`config.mk`:
```
export PLATFORM = asap7
export DESIGN_NAME = pattern_scan_ctrl_flat
export DESIGN_NICKNAME = d
export VERILOG_FILES = /design/src/rtl/pattern_scan_if.sv /design/src/rtl/pattern_scan_ctrl.sv /design/src/flat_wrapper.sv
export SDC_FILE = /design/constraint.sdc
export NUM_CORES = 1
export LEC_CHECK = 0
export BUFFER_PORTS_ARGS = -buffer_cell BUFx2_ASAP7_75t_R
export CAP_MARGIN = 20
export CORE_MARGIN = 2
export CORE_UTILIZATION = 60
export CORNER = BC
export DETAILED_ROUTE_END_ITERATION = 8
export PLACE_DENSITY = 0.92
export REMOVE_ABC_BUFFERS = 1
export SYNTH_ARGS = -nofsm -noshare
export SYNTH_HDL_FRONTEND = slang
export SYNTH_SLANG_ARGS = --single-unit
export TNS_END_PERCENT = 5
```
`constraint.sdc`:
```
# times in ps, capacitances in fF
create_clock -name clk -period 630 [get_ports clk]
set_input_delay 94.5 -clock clk [delete_from_list [all_inputs] [get_ports clk]]
set_output_delay 94.5 -clock clk [all_outputs]
set_load 3 [all_outputs]
```
`src/rtl/pattern_scan_if.sv`:
```
// pattern_scan_if: byte stream handshake into the pattern scan controller
interface pattern_scan_if;
    logic       in_valid;
    logic [7:0] in_data;
    logic       in_last;
    logic       in_ready;
    modport master (output in_valid, in_data, in_last, input in_ready);
    modport slave (input in_valid, in_data, in_last, output in_ready);
endinterface

```
`src/rtl/pattern_scan_ctrl.sv`:
```
// pattern_scan_ctrl: serializes bytes MSB first and counts overlapping pattern matches per frame
module pattern_scan_ctrl (
    input  logic                 clk,
    input  logic                 rst,
    input  logic                 cfg_we,
    input  logic [7:0]           cfg_pattern,
    input  logic [3:0]           cfg_len,
    pattern_scan_if.slave        stream,
    output logic                 det_x,
    output logic                 match_pulse,
    output logic [7:0]           match_count,
    output logic                 busy,
    output logic                 done
);
    typedef enum logic [1:0] {IDLE, SHIFT, DONE} state_t;
    state_t state, state_n;
    logic [7:0] sreg, history, pat_q, mask, hist_n;
    logic [3:0] len_q, leff, fbits, fbits_n;
    logic [2:0] bitcnt;
    logic       last_q, accept, hit;
    assign accept = state == IDLE && stream.in_valid;
    assign stream.in_ready = state == IDLE && !rst;
    assign det_x = state == SHIFT && sreg[7];
    assign done = state == DONE;
    assign leff = len_q == 4'd0 ? 4'd1 : (len_q > 4'd8 ? 4'd8 : len_q);
    assign mask = ~(8'hFF << leff);
    assign hist_n = {history[6:0], sreg[7]};
    assign fbits_n = fbits + {3'd0, fbits != 4'd8};
    assign hit = state == SHIFT && ((hist_n ^ pat_q) & mask) == 8'd0 && fbits_n >= leff;
    // state register
    always_ff @(posedge clk) begin
        if (rst) state <= IDLE;
        else     state <= state_n;
    end
    // next state: one accept edge, eight shift edges, optional done cycle
    always_comb begin
        state_n = state;
        case (state)
            IDLE:    state_n = accept ? SHIFT : IDLE;
            SHIFT:   state_n = bitcnt == 3'd7 ? (last_q ? DONE : IDLE) : SHIFT;
            default: state_n = IDLE;
        endcase
    end
    // datapath: config capture, serialization, history and match counting
    always_ff @(posedge clk) begin
        if (rst) begin
            sreg        <= 8'd0;
            history     <= 8'd0;
            pat_q       <= 8'h00;
            len_q       <= 4'd1;
            fbits       <= 4'd0;
            bitcnt      <= 3'd0;
            last_q      <= 1'b0;
            match_pulse <= 1'b0;
            match_count <= 8'd0;
            busy        <= 1'b0;
        end else begin
            if (cfg_we && !busy) begin
                pat_q <= cfg_pattern;
                len_q <= cfg_len;
            end
            match_pulse <= hit;
            if (accept) begin
                sreg   <= stream.in_data;
                last_q <= stream.in_last;
                bitcnt <= 3'd0;
                busy   <= 1'b1;
                if (!busy) match_count <= 8'd0;
            end else if (state == SHIFT) begin
                sreg    <= {sreg[6:0], 1'b0};
                bitcnt  <= bitcnt + 3'd1;
                history <= hist_n;
                fbits   <= fbits_n;
                if (hit && match_count != 8'hFF) match_count <= match_count + 8'd1;
            end else if (state == DONE) begin
                history <= 8'd0;
                fbits   <= 4'd0;
                busy    <= 1'b0;
            end
        end
    end
endmodule

```
`src/flat_wrapper.sv`:
```
// flat-port wrapper written by rule: the top's interface ports become plain ports
module pattern_scan_ctrl_flat 
  (clk, rst, cfg_we, cfg_pattern, cfg_len, det_x, match_pulse, match_count, busy, done, stream_in_valid, stream_in_data, stream_in_last, stream_in_ready);
  pattern_scan_if stream_i ();
  input  logic clk;
  input  logic rst;
  input  logic cfg_we;
  input  logic [7:0] cfg_pattern;
  input  logic [3:0] cfg_len;
  output logic det_x;
  output logic match_pulse;
  output logic [7:0] match_count;
  output logic busy;
  output logic done;
  input wire logic [$bits(stream_i.in_valid)-1:0] stream_in_valid;
  input wire logic [$bits(stream_i.in_data)-1:0] stream_in_data;
  input wire logic [$bits(stream_i.in_last)-1:0] stream_in_last;
  output wire logic [$bits(stream_i.in_ready)-1:0] stream_in_ready;
  assign stream_i.in_valid = stream_in_valid;
  assign stream_i.in_data = stream_in_data;
  assign stream_i.in_last = stream_in_last;
  assign stream_in_ready = stream_i.in_ready;
  pattern_scan_ctrl u_core (.clk(clk), .rst(rst), .cfg_we(cfg_we), .cfg_pattern(cfg_pattern), .cfg_len(cfg_len), .stream(stream_i), .det_x(det_x), .match_pulse(match_pulse), .match_count(match_count), .busy(busy), .done(done));
endmodule
```
**After elaboration in Yosys (flattened, before gate mapping)**

Index checks and enable logic that the tools add are counted.

- Register bits after elaboration: 47
- Input port bits: 25
- Output and inout bits: 13
- Logic and storage cells: 67

- Add/subtract/negate cells: 3
- Order comparisons: 2
- Equal/unequal tests: 7
- Shifts and indexed selects: 1
- Multiplexer cells: 19
- Bitwise gates (word level): 4
- Reductions and logical operators: 20

Operator list:

| cell | count |
|---|---|
| $mux 8 | 6 |
| $mux 4 | 4 |
| $mux 7 | 2 |
| $add 8x1->8 const B | 1 |
| $and 8x8->8 | 1 |
| $logic_not 8->1 | 1 |
| $ne 8x8->1 const B | 1 |
| $not 8->8 | 1 |
| $reduce_bool 2->1 | 4 |
| $shl 8x4->8 const A | 1 |
| $xor 8x8->8 | 1 |
| $logic_and 1x1->1 | 7 |
| $add 4x1->4 | 1 |
| $ge 4x4->1 | 1 |
| $gt 4x4->1 const B | 1 |
| $logic_not 4->1 | 1 |
| $mux 1 | 4 |
| $mux 2 | 2 |
| $ne 4x4->1 const B | 1 |
| $pmux 2 s2 | 1 |
| $reduce_and 2->1 | 2 |
| $add 3x1->3 const B | 1 |
| $eq 3x3->1 const B | 1 |
| $reduce_and 3->1 | 1 |
| other kinds (8) | 9 |

**Depth between registers and ports, before layout**

Gate-level depths: netlist of run 1.

- Word-level depth: 13
- Gate-level depth with buffers: 9
- Depth with buffers taken out: 7

**Worst setup path before layout of run 1**

Ideal clock, no wire load.

- Kind: input port to output port
- Start: in rst
- End: out stream_in_ready
- Data arrival time: 170.1 ps
- Data required time: 535.5 ps
- Slack: 365.4 ps
- Cell stages on the path: 4
- Buffers on the path: 2
- Path through: BUFx2 INVx1 BUFx2 AND3x1

- Longest elaborated chain between the ends: 2

RTL lines:

| item | RTL line | source |
|---|---|---|
| from (decl) | flat_wrapper.sv:6 | `input logic rst;` |
| $logic_not 1->1 | pattern_scan_ctrl.sv:22 | `assign stream.in_ready = state == IDLE && !rst;` |
| $logic_and 1x1->1 | pattern_scan_ctrl.sv:22 |  |
| to (decl) | flat_wrapper.sv:18 | `output wire logic [$bits(stream_i.in_ready)-1:0] stream_in_ready;` |

No other way between the ends.

**Worst setup path in the final report of run 1**

Same ends and word-level chain as after synthesis.

==> results of run 1 <==
cell type report:
type,count,area (sq um)
clock buffer,7,0.714
clock inverter,1,0.0729
fill,295,18.3
inverter,32,1.41
multi-input combinational,197,20.6
sequential,47,13.7
tap,56,1.63
timing repair buffer,37,2.70
power breakdown:
part | leakage, nW | internal [W] | switching (W)
combinational | 17.3 | 0.0000251 | 0.0000226
clock | 0.582 | 0.0000263 | 0.0000370
sequential | 7.63 | 0.000119 | 0.00000716
kinds of logic (layout without fill, tap and decap cells):
logic type	Yosys count	after routing
AO/OA/AOI/OAI	92	92
XOR/XNOR	12	12
buffers and inverters	53	77
AND/OR/NAND/NOR	93	93
flip-flops	47	47
layout by cell type (no fill, tap or decap), types with 2 or more instances in the layout:
cell type  instances
AND2x2            14
AND3x1            11
AND4x1             2
AO21x1            21
AO221x1            3
AO32x1             4
AOI211x1           2
AOI21x1            6
AOI22x1            2
BUFx2             42
DFFHQNx1          47
INVx1             31
NAND2x1           25
NOR2x1            10
OA211x2           25
OA21x2            18
OAI21x1            4
OAI22x1            5
OR2x2             10
OR3x1             13
OR4x1              4
XNOR2x2            8
XOR2x2             3
per-stage QoR:
step           power [W]  std cells  utilization, %  area [sq um]
2_1_floorplan   0.000168        276               -          35.7
3_3_place_gp    0.000177        369            67.7          40.1
3_5_place_dp    0.000178        369            67.7          40.1
4_1_cts         0.000237        377            69.0          40.9
5_1_grt         0.000243        377            69.0          40.9
6_report        0.000237        377            69.0          40.9
flip-flops by register name, indices dropped and copies added (netlist names):
register            count
u_core.pat_q            8
u_core.busy             1
u_core.last_q           1
u_core.sreg             8
u_core.fbits            4
u_core.history          7
u_core.len_q            4
u_core.match_pulse      1
u_core.bitcnt           3
u_core.state            2
u_core.match_count      8
layer usage:
metal / global-route usage (%) / vias up / wire (microns)
M1: - / 1069 / -
M2: 12.3 / 1363 / 242
M3: 11.5 / 151 / 333
M4: 1.64 / 29 / 56
M5: 2.74 / 0 / 44
M6: 0 / 0 / 0
M7: 0 / - / 0
critical path, stage by stage:
cell	delay (ps)
BUFx2	31
INVx1	76
AND3x1	26
BUFx2	17
worst max-delay path by stage:
stage / endpoint / slack [ps] / depth (start not counted)
3_5_place_dp: stream_in_ready / 285 / 4
3_3_place_gp: stream_in_ready / 286 / 4
6_report: stream_in_ready / 284 / 4
2_1_floorplan: u_core.match_count[7]$_SDFFE_PP0P_ / 327 / 7
4_1_cts: stream_in_ready / 286 / 4
5_1_grt: stream_in_ready / 275 / 4
==> results.json, run 1 <==
{
  "status": "completed",
  "finalWorstSetupSlack_ps": 284,
  "maxCapViolCount": 0,
  "period_needed_ps": 346,
  "hold_depth": 1,
  "synthCells": 297,
  "synthDistinctLibCells": 33,
  "p_leak_nw": 25.5,
  "cts_buffers": 5,
  "vias": 2612,
  "tritoncts": "done",
  "routedWlPerCell_microns": 1.79,
  "drive_above_1_share_pct": 39.6,
  "r2r_slack_ps": 291,
  "cts_hold_buf": 0,
  "ctsLongestPathBuffers": 2,
  "overflow": 0,
  "synth_area_sq_um": 37.6,
  "clock_skew_ps": 5.16,
  "ant_nets": 0,
  "whs_ps": 39.3,
  "synth_area_leader_cell": "DFFHQNx1",
  "peakVddDrop_mv": 1.38,
  "start_util_pct": 63.5,
  "finalCritPeriodShare_pct": 54.9,
  "end_kind": "primary output",
  "ys_warn_count": 1,
  "synthTopCellsByCount": "DFFHQNx1, INVx1, NAND2x1, OA211x2, AO21x1",
  "hp-class": "flip-flop to flip-flop",
  "setup_viol": 0,
  "synth_top_flop_cell": "DFFHQNx1",
  "maxSlewHeadroom_pct": 51.3,
  "worstSetupStartpoint": "rst",
  "async_flop_share_pct": 0,
  "r2r_start": "u_core.state[0]$_SDFF_PP0_",
  "track_usage_pct": 5.80,
  "rsz0062_at_grt": "no",
  "synth-xor-area-share_pct": 5.16,
  "crit_type": "input pin to primary output",
  "core-area_sq_um": 59.2,
  "reg2reg_depth": 7,
  "insertion_delay_ps": 42,
  "dp_hpwl_microns": 502,
  "post-cts-setup-buffers": 0,
  "crit_required_ps": 536,
  "place.gp.congestion": 0.567,
  "regToRegEndpoint": "u_core.match_count[7]$_SDFFE_PP0P_",
  "crit_fanout": 29,
  "ctsResizeCount": 0,
  "vias_per_cell": 6.93,
  "cts-root-buf": "BUFx2",
  "synthAdderAreaFrac_pct": 0,
  "drt_iter0_drc": 134,
  "nNetsFinal": 345,
  "area_growth_pct": 8.73,
  "dr.pass1.iters": 3,
  "cellPowerDensity_nw_per_um2": 5810,
  "hold_end": "u_core.match_count[7]$_SDFFE_PP0P_",
  "dieArea_sq_um": 142,
  "crit_arrival_ps": 251,
  "drc": 0,
  "netlist.area_leader.share_pct": 36.5,
  "rows": 28,
  "synth_seq_cells": 47,
  "dieWidth_microns": 11.9,
  "synth_comb_area_leader": "compound AO/OA/AOI/OAI gates",
  "synth_area_per_cell_sq_um": 0.127,
  "ys_seq_area_share_pct": 36.5,
  "final.setup.tns_ps": 0,
  "grt_max_degree": 30,
  "holdCritStartpoint": "u_core.match_count[7]$_SDFFE_PP0P_",
  "htree_levels": 2,
  "synth_compound_area_share_pct": 27.4,
  "synth-simple-area-share_pct": 22.3,
  "grt_pass1_vias": 2445,
  "critPathLaunchType": "input pin",
  "pre_cts_ws_ps": 285,
  "cts.sinks": 47,
  "fmax_mhz": 2890,
  "tightest_slew_ps": 156,
  "yosysMostFrequentCell": "DFFHQNx1",
  "die_h_microns": 11.9,
  "path_clk_slew_ps": 34,
  "grt_pass1_wl_microns": 1090,
  "antennaDiodeCount": 0,
  "boundaryPins": 38,
  "netlist_top_cells_area": "DFFHQNx1, OA211x2, NAND2x1",
  "io_buffers": 37,
  "wl_microns": 676,
  "hold_viol_final": 0,
  "slew_viol_final": 0
}
(Power assumes the default switching activity.)
==> inputs of run 2 (changes only) <==
--- a/config.mk
+++ b/config.mk
@@ -5,13 +5,14 @@
 export SDC_FILE = /design/constraint.sdc
 export NUM_CORES = 1
 export LEC_CHECK = 0
+export ABC_AREA = 1
 export BUFFER_PORTS_ARGS = -buffer_cell BUFx2_ASAP7_75t_R
 export CAP_MARGIN = 20
 export CORE_MARGIN = 2
-export CORE_UTILIZATION = 60
+export CORE_UTILIZATION = 52
 export CORNER = BC
 export DETAILED_ROUTE_END_ITERATION = 8
-export PLACE_DENSITY = 0.92
+export PLACE_DENSITY = 0.85
 export REMOVE_ABC_BUFFERS = 1
 export SYNTH_ARGS = -nofsm -noshare
 export SYNTH_HDL_FRONTEND = slang
==> constraint.sdc (replaced) <==
# times in ps, capacitances in fF
create_clock -name clk -period 310 [get_ports clk]
set_input_delay 46.5 -clock clk [delete_from_list [all_inputs] [get_ports clk]]
set_output_delay 46.5 -clock clk [all_outputs]
set_load 3 [all_outputs]
==> run 2 against run 1 <==
Against the previous run: core utilization down 8.2 points; clock power up 100%; critical path depth up 6; die area grew 7.0%; power grew 100%; flip-flop and latch count is the same; sequential share of layout area grew 0.11 points; worst hold slack worse by 23 ps; count of clock-buffer cells in the layout unchanged; sequential power is 100% higher; cell count is 2.9% higher; critical path type is now flip-flop to flip-flop; highest routed layer unchanged.
==> results.json, run 2 <==
{
  "yosysMostFrequentCell": "DFFHQNx1",
  "maxCapViolCount": 0,
  "htree_levels": 2,
  "crit_type": "flip-flop to flip-flop",
  "grt_pass1_wl_microns": 1040,
  "async_flop_share_pct": 0,
  "start_util_pct": 53.9,
  "rows": 30,
  "netlist_top_cells_area": "DFFHQNx1, NAND2x1, AND2x2",
  "core-area_sq_um": 66.9,
  "setup_viol": 0,
  "finalPower_w": 0.000480,
  "drc": 0,
  "finalCritPeriodShare_pct": 73.7,
  "nFillCells": 337,
  "final_cell_mix": "DFFHQNx1, INVx1, BUFx2",
  "routedLengthm2_microns": 229,
  "cts_hold_buf": 0,
  "ys_warn_count": 1,
  "period_needed_ps": 229,
  "cts_buffers": 5,
  "final.setup.tns_ps": 0,
  "path_cells": "AND2x4 -> NAND2x2 -> NAND2x1 -> NAND2x1 -> NOR2x1 -> OAI21x1 -> NOR2x2 -> AOI21x1 -> NAND2x1 -> AOI21x1",
  "synth_seq_cells": 47,
  "grt_pass1_vias": 2382,
  "area_growth_pct": 13.0,
  "nNetsFinal": 352,
  "clock_skew_ps": 4.20,
  "io_buffers": 37,
  "insertion_delay_ps": 42,
  "ys_seq_area_share_pct": 38.0,
  "slew_viol_final": 0,
  "vias": 2417,
  "cellPowerDensity_nw_per_um2": 11800,
  "hp-class": "input pin to flip-flop",
  "fin_cells": 388,
  "rsz0062_at_grt": "no",
  "pre_cts_ws_ps": 87.9,
  "antennaDiodeCount": 0,
  "boundaryPins": 38,
  "tritoncts": "done",
  "dp_cells": 380,
  "crit_arrival_ps": 259,
  "track_usage_pct": 5.20,
  "cts.sinks": 47,
  "critPathMaxStageDelay_ps": 67,
  "final_util_pct": 60.8,
  "synth_top_flop_cell": "DFFHQNx1",
  "critPathLaunchType": "flip-flop",
  "wl_m3_microns": 291,
  "dieArea_sq_um": 152,
  "wl_microns": 617,
  "end_kind": "flip-flop",
  "synth_area_sq_um": 36.0,
  "crit_required_ps": 341,
  "synthDistinctLibCells": 28,
  "netlist.area_leader.share_pct": 38.0,
  "ctsResizeCount": 0,
  "place.gp.congestion": 0.555,
  "cts-root-buf": "BUFx2",
  "largest_registers": "u_core.match_count x8, u_core.pat_q x8, u_core.sreg x8",
  "path_clk_slew_ps": 32,
  "grt_max_degree": 36,
  "ant_nets": 0,
  "finalWorstSetupSlack_ps": 81.4,
  "final_common_cell": "DFFHQNx1",
  "routedWlPerCell_microns": 1.59,
  "dp_hpwl_microns": 481,
  "maxSlewHeadroom_pct": 64.7,
  "synth_area_leader_cell": "DFFHQNx1",
  "fmax_mhz": 4370,
  "synthCells": 290,
  "tightest_slew_ps": 113,
  "dieWidth_microns": 12.3,
  "synthTopCellsByCount": "DFFHQNx1, INVx1, NAND2x1",
  "overflow": 0,
  "status": "completed",
  "p_leak_nw": 24.8,
  "crit_fanout": 7,
  "peakVddDrop_mv": 3.01,
  "post-cts-setup-buffers": 0,
  "drive_above_1_share_pct": 34.5,
  "cp_slowest_cell": "DFFHQNx1",
  "die_h_microns": 12.3,
  "drt_iter0_drc": 51,
  "ctsLongestPathBuffers": 2,
  "route.m4.wl_microns": 71,
  "vias_per_cell": 6.23,
  "hold_viol_final": 0,
  "dr.pass1.iters": 3,
  "synth_area_per_cell_sq_um": 0.124,
  "timing.critical_path.mode_cell": "NAND2x1"
}
## run 2: changes by cell type in the layout (fill, tap and decap cells not counted), sizes merged, moves of 8 or more
cell   previous run  this run
OR2              10         1
OR3              14         0
AND2             14        25
INV              33        49
NOR2             10        19
OAI21             4        12
OA211            25         9
## run 2: cell type report
cell class                      instances  area [sq um]  share of cell area (%)
Clock buffer                            7         0.714                    1.75
Clock inverter                          1        0.0729                   0.179
Inverter                               48          2.16                    5.30
Multi-Input combinational cell        186          19.4                    47.8
Sequential cell                        47          13.7                    33.7
Tap cell                               60          1.75                    4.30
Timing Repair Buffer                   39          2.87                    7.05
## run 2: path summary, 6_finish.rpt
path	startpoint	endpoint	slack (ps)	depth (start not counted)
max	u_core.len_q[3]$_SDFFE_PP0P_	u_core.match_count[1]$_SDFFE_PP0P_	81	10
min	cfg_len[3]	u_core.len_q[3]$_SDFFE_PP0P_	16	2
max reg2reg	u_core.len_q[3]$_SDFFE_PP0P_	u_core.match_count[1]$_SDFFE_PP0P_	81	10
min reg2reg	u_core.match_count[7]$_SDFFE_PP0P_	u_core.match_count[7]$_SDFFE_PP0P_	43	1
## run 2: kinds of logic (layout without fill, tap and decap cells)
| group | count (synthesis) | in the layout | share of synthesized area, % |
|---|---|---|---|
| simple gates | 93 | 93 | 24.3 |
| compound gates | 83 | 83 | 25.2 |
| buf+inv | 57 | 95 | 8.01 |
| flops | 47 | 47 | 38.0 |
| xor+xnor | 10 | 10 | 4.45 |
## run 2: metal layers
layer	GRT usage, %	up-vias	part of all wire, %
M7	0	-	0
M6	0	0	0
M5	1.89	0	4.1
M4	2.95	23	12
M3	10.0	120	47
M2	10.6	1251	37
M1	-	1023	-
## run 2: power by group
part	switching (W)	internal, W
registers	0.0000120	0.000242
logic	0.0000505	0.0000464
clock network	0.0000758	0.0000536
## run 2: through the flow
| stage | hold slack, ps | area, sq um |
|---|---|---|
| floorplan | 38.9 | 35.3 |
| finish | 16.2 | 40.7 |
| CTS | 15.3 | 40.7 |
| global route | 13.7 | 40.7 |
| detailed placement | 41.5 | 39.9 |
| global placement | 41.2 | 39.9 |
## run 2: worst max-delay path: cells and delay by family, from the launching register on
family | cells | cell delay, ps
flip-flops | 1 | 67
AND/OR/NAND/NOR | 7 | 95
AO/OA/AOI/OAI | 3 | 51
